`config.mk`:
```
export PLATFORM = asap7
export DESIGN_NAME = xoodyak_absorb_ctrl
export DESIGN_NICKNAME = d
export VERILOG_FILES = /design/src/rtl/xoodyak_pkg.sv /design/src/rtl/xoodyak_down.sv /design/src/rtl/xoodyak_absorb_ctrl.sv
export SDC_FILE = /design/constraint.sdc
export NUM_CORES = 2
export LEC_CHECK = 0
export BUFFER_PORTS_ARGS = -buffer_cell BUFx2_ASAP7_75t_R
export CAP_MARGIN = 20
export CORE_AREA = 1 1 63.8 64
export CORNER = WC
export CTS_BUF_LIST = BUFx16f_ASAP7_75t_R
export DETAILED_ROUTE_END_ITERATION = 10
export DIE_AREA = 0 0 64.8 65
export PLACE_DENSITY = 0.36
export RECOVER_POWER = 25
export SLEW_MARGIN = 15
export SYNTH_ARGS = -nofsm -noshare
export SYNTH_HDL_FRONTEND = slang
export SYNTH_SLANG_ARGS = --single-unit
```
`constraint.sdc`:
```
# times in ps, capacitances in fF
create_clock -name eph1 -period 650 [get_ports eph1]
set_input_delay 130 -clock eph1 [delete_from_list [all_inputs] [get_ports eph1]]
set_output_delay 130 -clock eph1 [all_outputs]
set_load 10 [all_outputs]
```
`src/rtl/xoodyak_pkg.sv`:
```
// -----------------------------------------------------------------------------
// xoodyak_pkg
// Shared constants and types for the Xoodyak cyclist datapath blocks:
// state geometry, domain/padding constants and the absorb FSM encoding.
// -----------------------------------------------------------------------------
package xoodyak_pkg;

   localparam int STATE_W     = 384;
   localparam int STATE_BYTES = 48;

   localparam logic [7:0] CD_ABSORB_AD = 8'h03;
   localparam logic [7:0] CD_NONE      = 8'h00;
   localparam logic [7:0] PAD_BYTE     = 8'h01;

   typedef enum logic [2:0] {
      IDLE,
      PERM_REQ,
      PERM_WAIT,
      DATA,
      DONE
   } absorb_st_t;

endpackage

```
`src/rtl/xoodyak_down.sv`:
```
// -----------------------------------------------------------------------------
// xoodyak_down
// Combinational Down(X, Cd) on the 384-bit Xoodoo state.
//   state     : current state, byte i at bits [383-8i -: 8]
//   data      : RATE_BYTES-byte block, byte 0 in the MSBs
//   n         : number of data bytes to absorb, caller keeps n <= RATE_BYTES
//   cd        : domain constant XORed into byte 47
//   new_state : state ^ data[0..n-1] ^ (0x01 at byte n) ^ (cd at byte 47)
// -----------------------------------------------------------------------------
module xoodyak_down
   import xoodyak_pkg::*;
#(
   parameter int RATE_BYTES = 44,
   parameter int CNT_W      = $clog2(RATE_BYTES + 1)
) (
   input  logic [STATE_W-1:0]      state,
   input  logic [8*RATE_BYTES-1:0] data,
   input  logic [CNT_W-1:0]        n,
   input  logic [7:0]              cd,
   output logic [STATE_W-1:0]      new_state
);

   // Data aligned to the state byte numbering; bytes past the rate are zero.
   logic [STATE_W-1:0] data_ext;
   assign data_ext = {data, {(STATE_W - 8*RATE_BYTES){1'b0}}};

   always_comb begin
      new_state = state;
      for (int i = 0; i < STATE_BYTES; i++) begin
         if (i < int'(n)) begin
            new_state[STATE_W-1-8*i -: 8] ^= data_ext[STATE_W-1-8*i -: 8];
         end
         if (i == int'(n)) begin
            new_state[STATE_W-1-8*i -: 8] ^= PAD_BYTE;
         end
      end
      new_state[7:0] ^= cd;
   end

endmodule

```
`src/rtl/xoodyak_absorb_ctrl.sv`:
```
// -----------------------------------------------------------------------------
// xoodyak_absorb_ctrl
// Sequential Xoodyak AbsorbAny engine. Takes rate-sized blocks over a
// valid/ready handshake, runs the shared permutation core before every Down
// (except the first when the state is already in the Up phase) and applies
// Down with byte-granular padding.
//   eph1 / reset           : clock, synchronous active-high reset
//   start, state_in,
//   phase_up_in, cd_first  : absorb request and its initial context (IDLE only)
//   blk_*                  : block stream, blk_ready is a pure state decode
//   perm_start/perm_done,
//   perm_state_out/_in     : request/response to the permutation core
//   absorbed_state, done   : result (held) and one-cycle completion pulse
//   busy, proto_err        : status; proto_err is sticky until reset/start
// -----------------------------------------------------------------------------
module xoodyak_absorb_ctrl
   import xoodyak_pkg::*;
#(
   parameter int RATE_BYTES = 44,
   parameter int CNT_W      = $clog2(RATE_BYTES + 1)
) (
   input  logic                    eph1,
   input  logic                    reset,
   input  logic                    start,
   input  logic [STATE_W-1:0]      state_in,
   input  logic                    phase_up_in,
   input  logic [7:0]              cd_first,
   input  logic                    blk_valid,
   output logic                    blk_ready,
   input  logic [8*RATE_BYTES-1:0] blk_data,
   input  logic [CNT_W-1:0]        blk_nbytes,
   input  logic                    blk_last,
   output logic                    perm_start,
   output logic [STATE_W-1:0]      perm_state_out,
   input  logic                    perm_done,
   input  logic [STATE_W-1:0]      perm_state_in,
   output logic [STATE_W-1:0]      absorbed_state,
   output logic                    done,
   output logic                    busy,
   output logic                    proto_err
);

   localparam logic [CNT_W-1:0] RATE_N = CNT_W'(RATE_BYTES);

   absorb_st_t         state_r, state_nxt;
   logic [STATE_W-1:0] st_r;
   logic [7:0]         cd_r;
   logic [STATE_W-1:0] down_state;
   logic [CNT_W-1:0]   n_eff;
   logic               accept;
   logic               blk_bad;

   assign accept  = blk_valid && (state_r == DATA);
   // Oversized counts are clamped so the pad lands on byte RATE_BYTES.
   assign n_eff   = (blk_nbytes > RATE_N) ? RATE_N : blk_nbytes;
   assign blk_bad = (blk_nbytes > RATE_N) || (!blk_last && (blk_nbytes != RATE_N));

   xoodyak_down #(
      .RATE_BYTES (RATE_BYTES),
      .CNT_W      (CNT_W)
   ) u_down (
      .state     (st_r),
      .data      (blk_data),
      .n         (n_eff),
      .cd        (cd_r),
      .new_state (down_state)
   );

   // NOTE: sequential state uses non-blocking assignments so every register
   // samples the pre-edge values, independent of block ordering.
   always_ff @(posedge eph1) begin
      if (reset) state_r <= IDLE;
      else       state_r <= state_nxt;
   end

   // NOTE: every output of this block gets a default first; a missing
   // assignment on any path would otherwise infer a latch.
   always_comb begin
      state_nxt      = state_r;
      blk_ready      = 1'b0;
      perm_start     = 1'b0;
      done           = 1'b0;
      busy           = 1'b1;
      perm_state_out = '0;
      case (state_r)
         IDLE: begin
            busy = 1'b0;
            if (start) state_nxt = phase_up_in ? DATA : PERM_REQ;
         end
         PERM_REQ: begin
            perm_start     = 1'b1;
            perm_state_out = st_r;
            state_nxt      = PERM_WAIT;
         end
         PERM_WAIT: begin
            perm_state_out = st_r;
            if (perm_done) state_nxt = DATA;
         end
         DATA: begin
            blk_ready = 1'b1;
            if (blk_valid) state_nxt = blk_last ? DONE : PERM_REQ;
         end
         DONE: begin
            done      = 1'b1;
            state_nxt = IDLE;
         end
         default: state_nxt = IDLE;
      endcase
   end

   // NOTE: the wide state registers are reset explicitly because the result
   // port must read zero after reset, not just the control path.
   always_ff @(posedge eph1) begin
      if (reset) begin
         st_r           <= '0;
         cd_r           <= CD_NONE;
         absorbed_state <= '0;
         proto_err      <= 1'b0;
      end else begin
         case (state_r)
            IDLE: begin
               if (start) begin
                  st_r      <= state_in;
                  cd_r      <= cd_first;
                  proto_err <= 1'b0;
               end
            end
            PERM_WAIT: begin
               if (perm_done) st_r <= perm_state_in;
            end
            DATA: begin
               if (accept) begin
                  st_r <= down_state;
                  cd_r <= CD_NONE;
                  if (blk_bad) proto_err <= 1'b1;
                  // Loaded on the final Down so the result is already
                  // valid in the cycle done is high.
                  if (blk_last) absorbed_state <= down_state;
               end
            end
            default: ;
         endcase
      end
   end

endmodule

```
==> flow_summary.ini <==
[place]
postPlaceCellArea_um2 = 891
portBuffers = 1913
dp_slack_ps = 26.9
post-dp-hpwl_um = 38000
place_congestion = 0.626

[timing]
fin_crit_ps = 706
setup_viol = 377
setup_tns_ps = -11629
maxSlewViolCount = 0
finalHoldViolations = 0
fin_crit_sh_pct = 109
setup_ws_ps = -55.5
rsz0062_at_grt = yes
fmax_ghz = 1.42
worst_pin_slew_ps = 273
skew_ps = 23.9
maxSlewHeadroom_pct = 14.7

[worst_setup_path]
crit_family = buffers and inverters
reg2reg_slack_ps = -4
r2r-start = state_r[0]
worst-path-max-fanout = 11
crit_top_cell = BUFx6f
end_kind = primary output
cp_slowest_cell = DFFHQNx3
critPathLaunchType = flip-flop
ff2ff_path_depth = 7
max_stage_delay_ps = 112
path_class = reg -> out
critPathBufInv = 4
r2r-end = st_r[64]
critPathArrivalTime_ps = 576
crit_chain = XOR2x2 > NAND2x2 > BUFx6f > BUFx12f > BUFx6f > NOR2x1 > BUFx4f
critical_path_required_ps = 520

[finish]
finalCoreUtilization_pct = 24.0
syn_to_final_growth_pct = 22.8
diodes = 0
nets = 8828
drive_above_1_share_pct = 50.3
fin_area_um2 = 949
layout_common_cells = BUFx2, DFFHQNx1, OA211x2
final_common_cell = BUFx2

[detailed_routing]
postRouteAntennaNets = 0
vias = 72100
wl_m4_um = 5750
wirelength_um = 47000
drcViolationCount = 0
via_per_inst = 8.55
dr.pass1.iters = 4
drtIter0Drc = 1309
wirelength_m2_um = 17200
wl_per_cell_um = 5.57
routed-wl-m3_um = 20300

[synthesis]
ys_warn_count = 1
yosysTopAreaCellShare_pct = 29.4
syn-cell-area_um2 = 773
synth.avg_cell_area_um2 = 0.122
yosys.area.top_type = DFFHQNx1
synthTopCellsByArea = DFFHQNx1, BUFx2, OA211x2
syn_inst = 6355
yosysUniqueCellTypes = 40
ys_seq_area_share_pct = 29.4
syn_nets = 7496
ys_ff_latch = 780

[clocking]
path_clk_slew_ps = 24
cts.htree.levels = 2
clk_latency_ps = 140
ctsLongestPathBuffers = 3
cts_made_buffers = 56
cts_tree = done
clockRootBuffer = BUFx16f
cts_sinks = 780
cts_hold_buf = 0

[global_route]
grt_pass1_vias = 62100
grt.overflow.total = 0
grt_start_max_net_pins = 79
groute.usage.overall_pct = 12.7
grt_pass1_wl_um = 59000

[hold_path]
hold_end = st_r[198]
min_path_type = in -> reg
min-delay-start = state_in[198]
hold_depth = 3

[power]
ir_worst_vdd_v = 0.00218
powerDensity_nw_per_um2 = 5050
leakagePower_uw = 13.3

[die]
ioPinCount = 1914
die_y_um = 65
die_area_um2 = 4210
start_util_pct = 19.6
die_x_um = 64.8
core_um2 = 3950
fp-row-count = 233

[run]
drv_cap = 0

[run_status]
violations = negative setup slack
status = complete, but fails checks
==> through the flow <==
step           hold slack (ps)  total power, µW  cells
4_1_cts                   18.7             4720   8400
6_report                  51.5             4790   8430
3_5_place_dp              88.3             3600   8286
3_3_place_gp              87.3             3600   8286
2_1_floorplan             82.4             3080   6355
5_1_grt                   31.7             4940   8430
==> synth_stat cells, drive strengths merged <==
library cell,count
AND2,101
AND3,309
AND4,402
AND5,23
AO21,289
AO211,3
AO22,2
AO221,40
AO222,6
AO31,1
AO32,4
AOI21,317
AOI211,171
AOI22,1
AOI221,19
BUF,978
DFFHQN,780
INV,495
NAND2,365
NAND3,5
NOR2,333
NOR3,22
OA21,381
OA211,544
OA31,35
OAI21,108
OAI22,1
OR2,61
OR3,213
OR4,24
OR5,9
XNOR2,171
XOR2,142
==> sequential cells by signal, summed over array words and instances, names as in the netlist <==
name and count:
state_r 3, cd_r 8, absorbed_state 384, proto_err 1, st_r 384
==> layout make-up <==
class / count / area [µm²]
inverters: 495 / 22.0
repair buffers: 2252 / 200
clock inverters: 40 / 3.44
flip-flops and latches: 780 / 228
well taps: 701 / 20.4
fillers: 18100 / 3000
multi-input cells: 4102 / 456
clock buffers: 60 / 19.2
==> power by group <==
group / internal [µW] / leakage [µW] / total, µW / switching, µW
Sequential: 1340 / 2.07 / 1530 / 186
Combinational: 954 / 10.8 / 2260 / 1300
Clock: 511 / 0.460 / 1000 / 489
Total: 2810 / 13.3 / 4790 / 1970
==> routing by layer <==
layer  vias up  GRT usage, %  share of wire (%)
M4        1359          7.07                 12
M3        5209          23.5                 43
M2       40800          26.1                 37
M1       24600             -                  -
M6          10       0.00437              0.015
M5          22          5.90                7.9
M7           -             0             0.0021
==> worst reg2reg max path: stages (launching register included) <==
cell	delay (ps)
DFFHQNx3	96
BUFx6f	54
BUFx6f	59
BUFx3	160
AND4x1	96
AOI21x1	48
OA211x2	76
AOI211x1	22
==> timing repair <==
action | 4_1_cts | 5_1_grt
pin swaps | 1 | 5
resized for setup | 567 | 430
setup buffers | 6 | 24
cloned | 8 | 6
setup endpoints to repair | 385 | 446
==> cell families after synthesis <==
family	count (synthesis)	synth area share, %
XOR/XNOR	313	6.50
AND/OR/NAND/NOR	1867	22.3
buffers and inverters	1473	12.3
flip-flops	780	29.4
AO/OA/AOI/OAI	1922	29.4
==> worst max-delay path by stage <==
| stage | start | slack [ps] | endpoint | cells past startpoint |
|---|---|---|---|---|
| after global placement | state_r[0] | 22 | st_r[64] | 7 |
| final | state_r[0] | -56 | perm_state_out[307] | 7 |
| after detailed placement | blk_nbytes[1] | 27 | st_r[78] | 8 |
| after CTS | state_r[0] | -90 | perm_state_out[146] | 6 |
| after floorplan | state_r[0] | 49 | perm_state_out[302] | 7 |
| after global routing | state_r[0] | -85 | perm_state_out[327] | 7 |
Power figures use the tool's default switching activity.
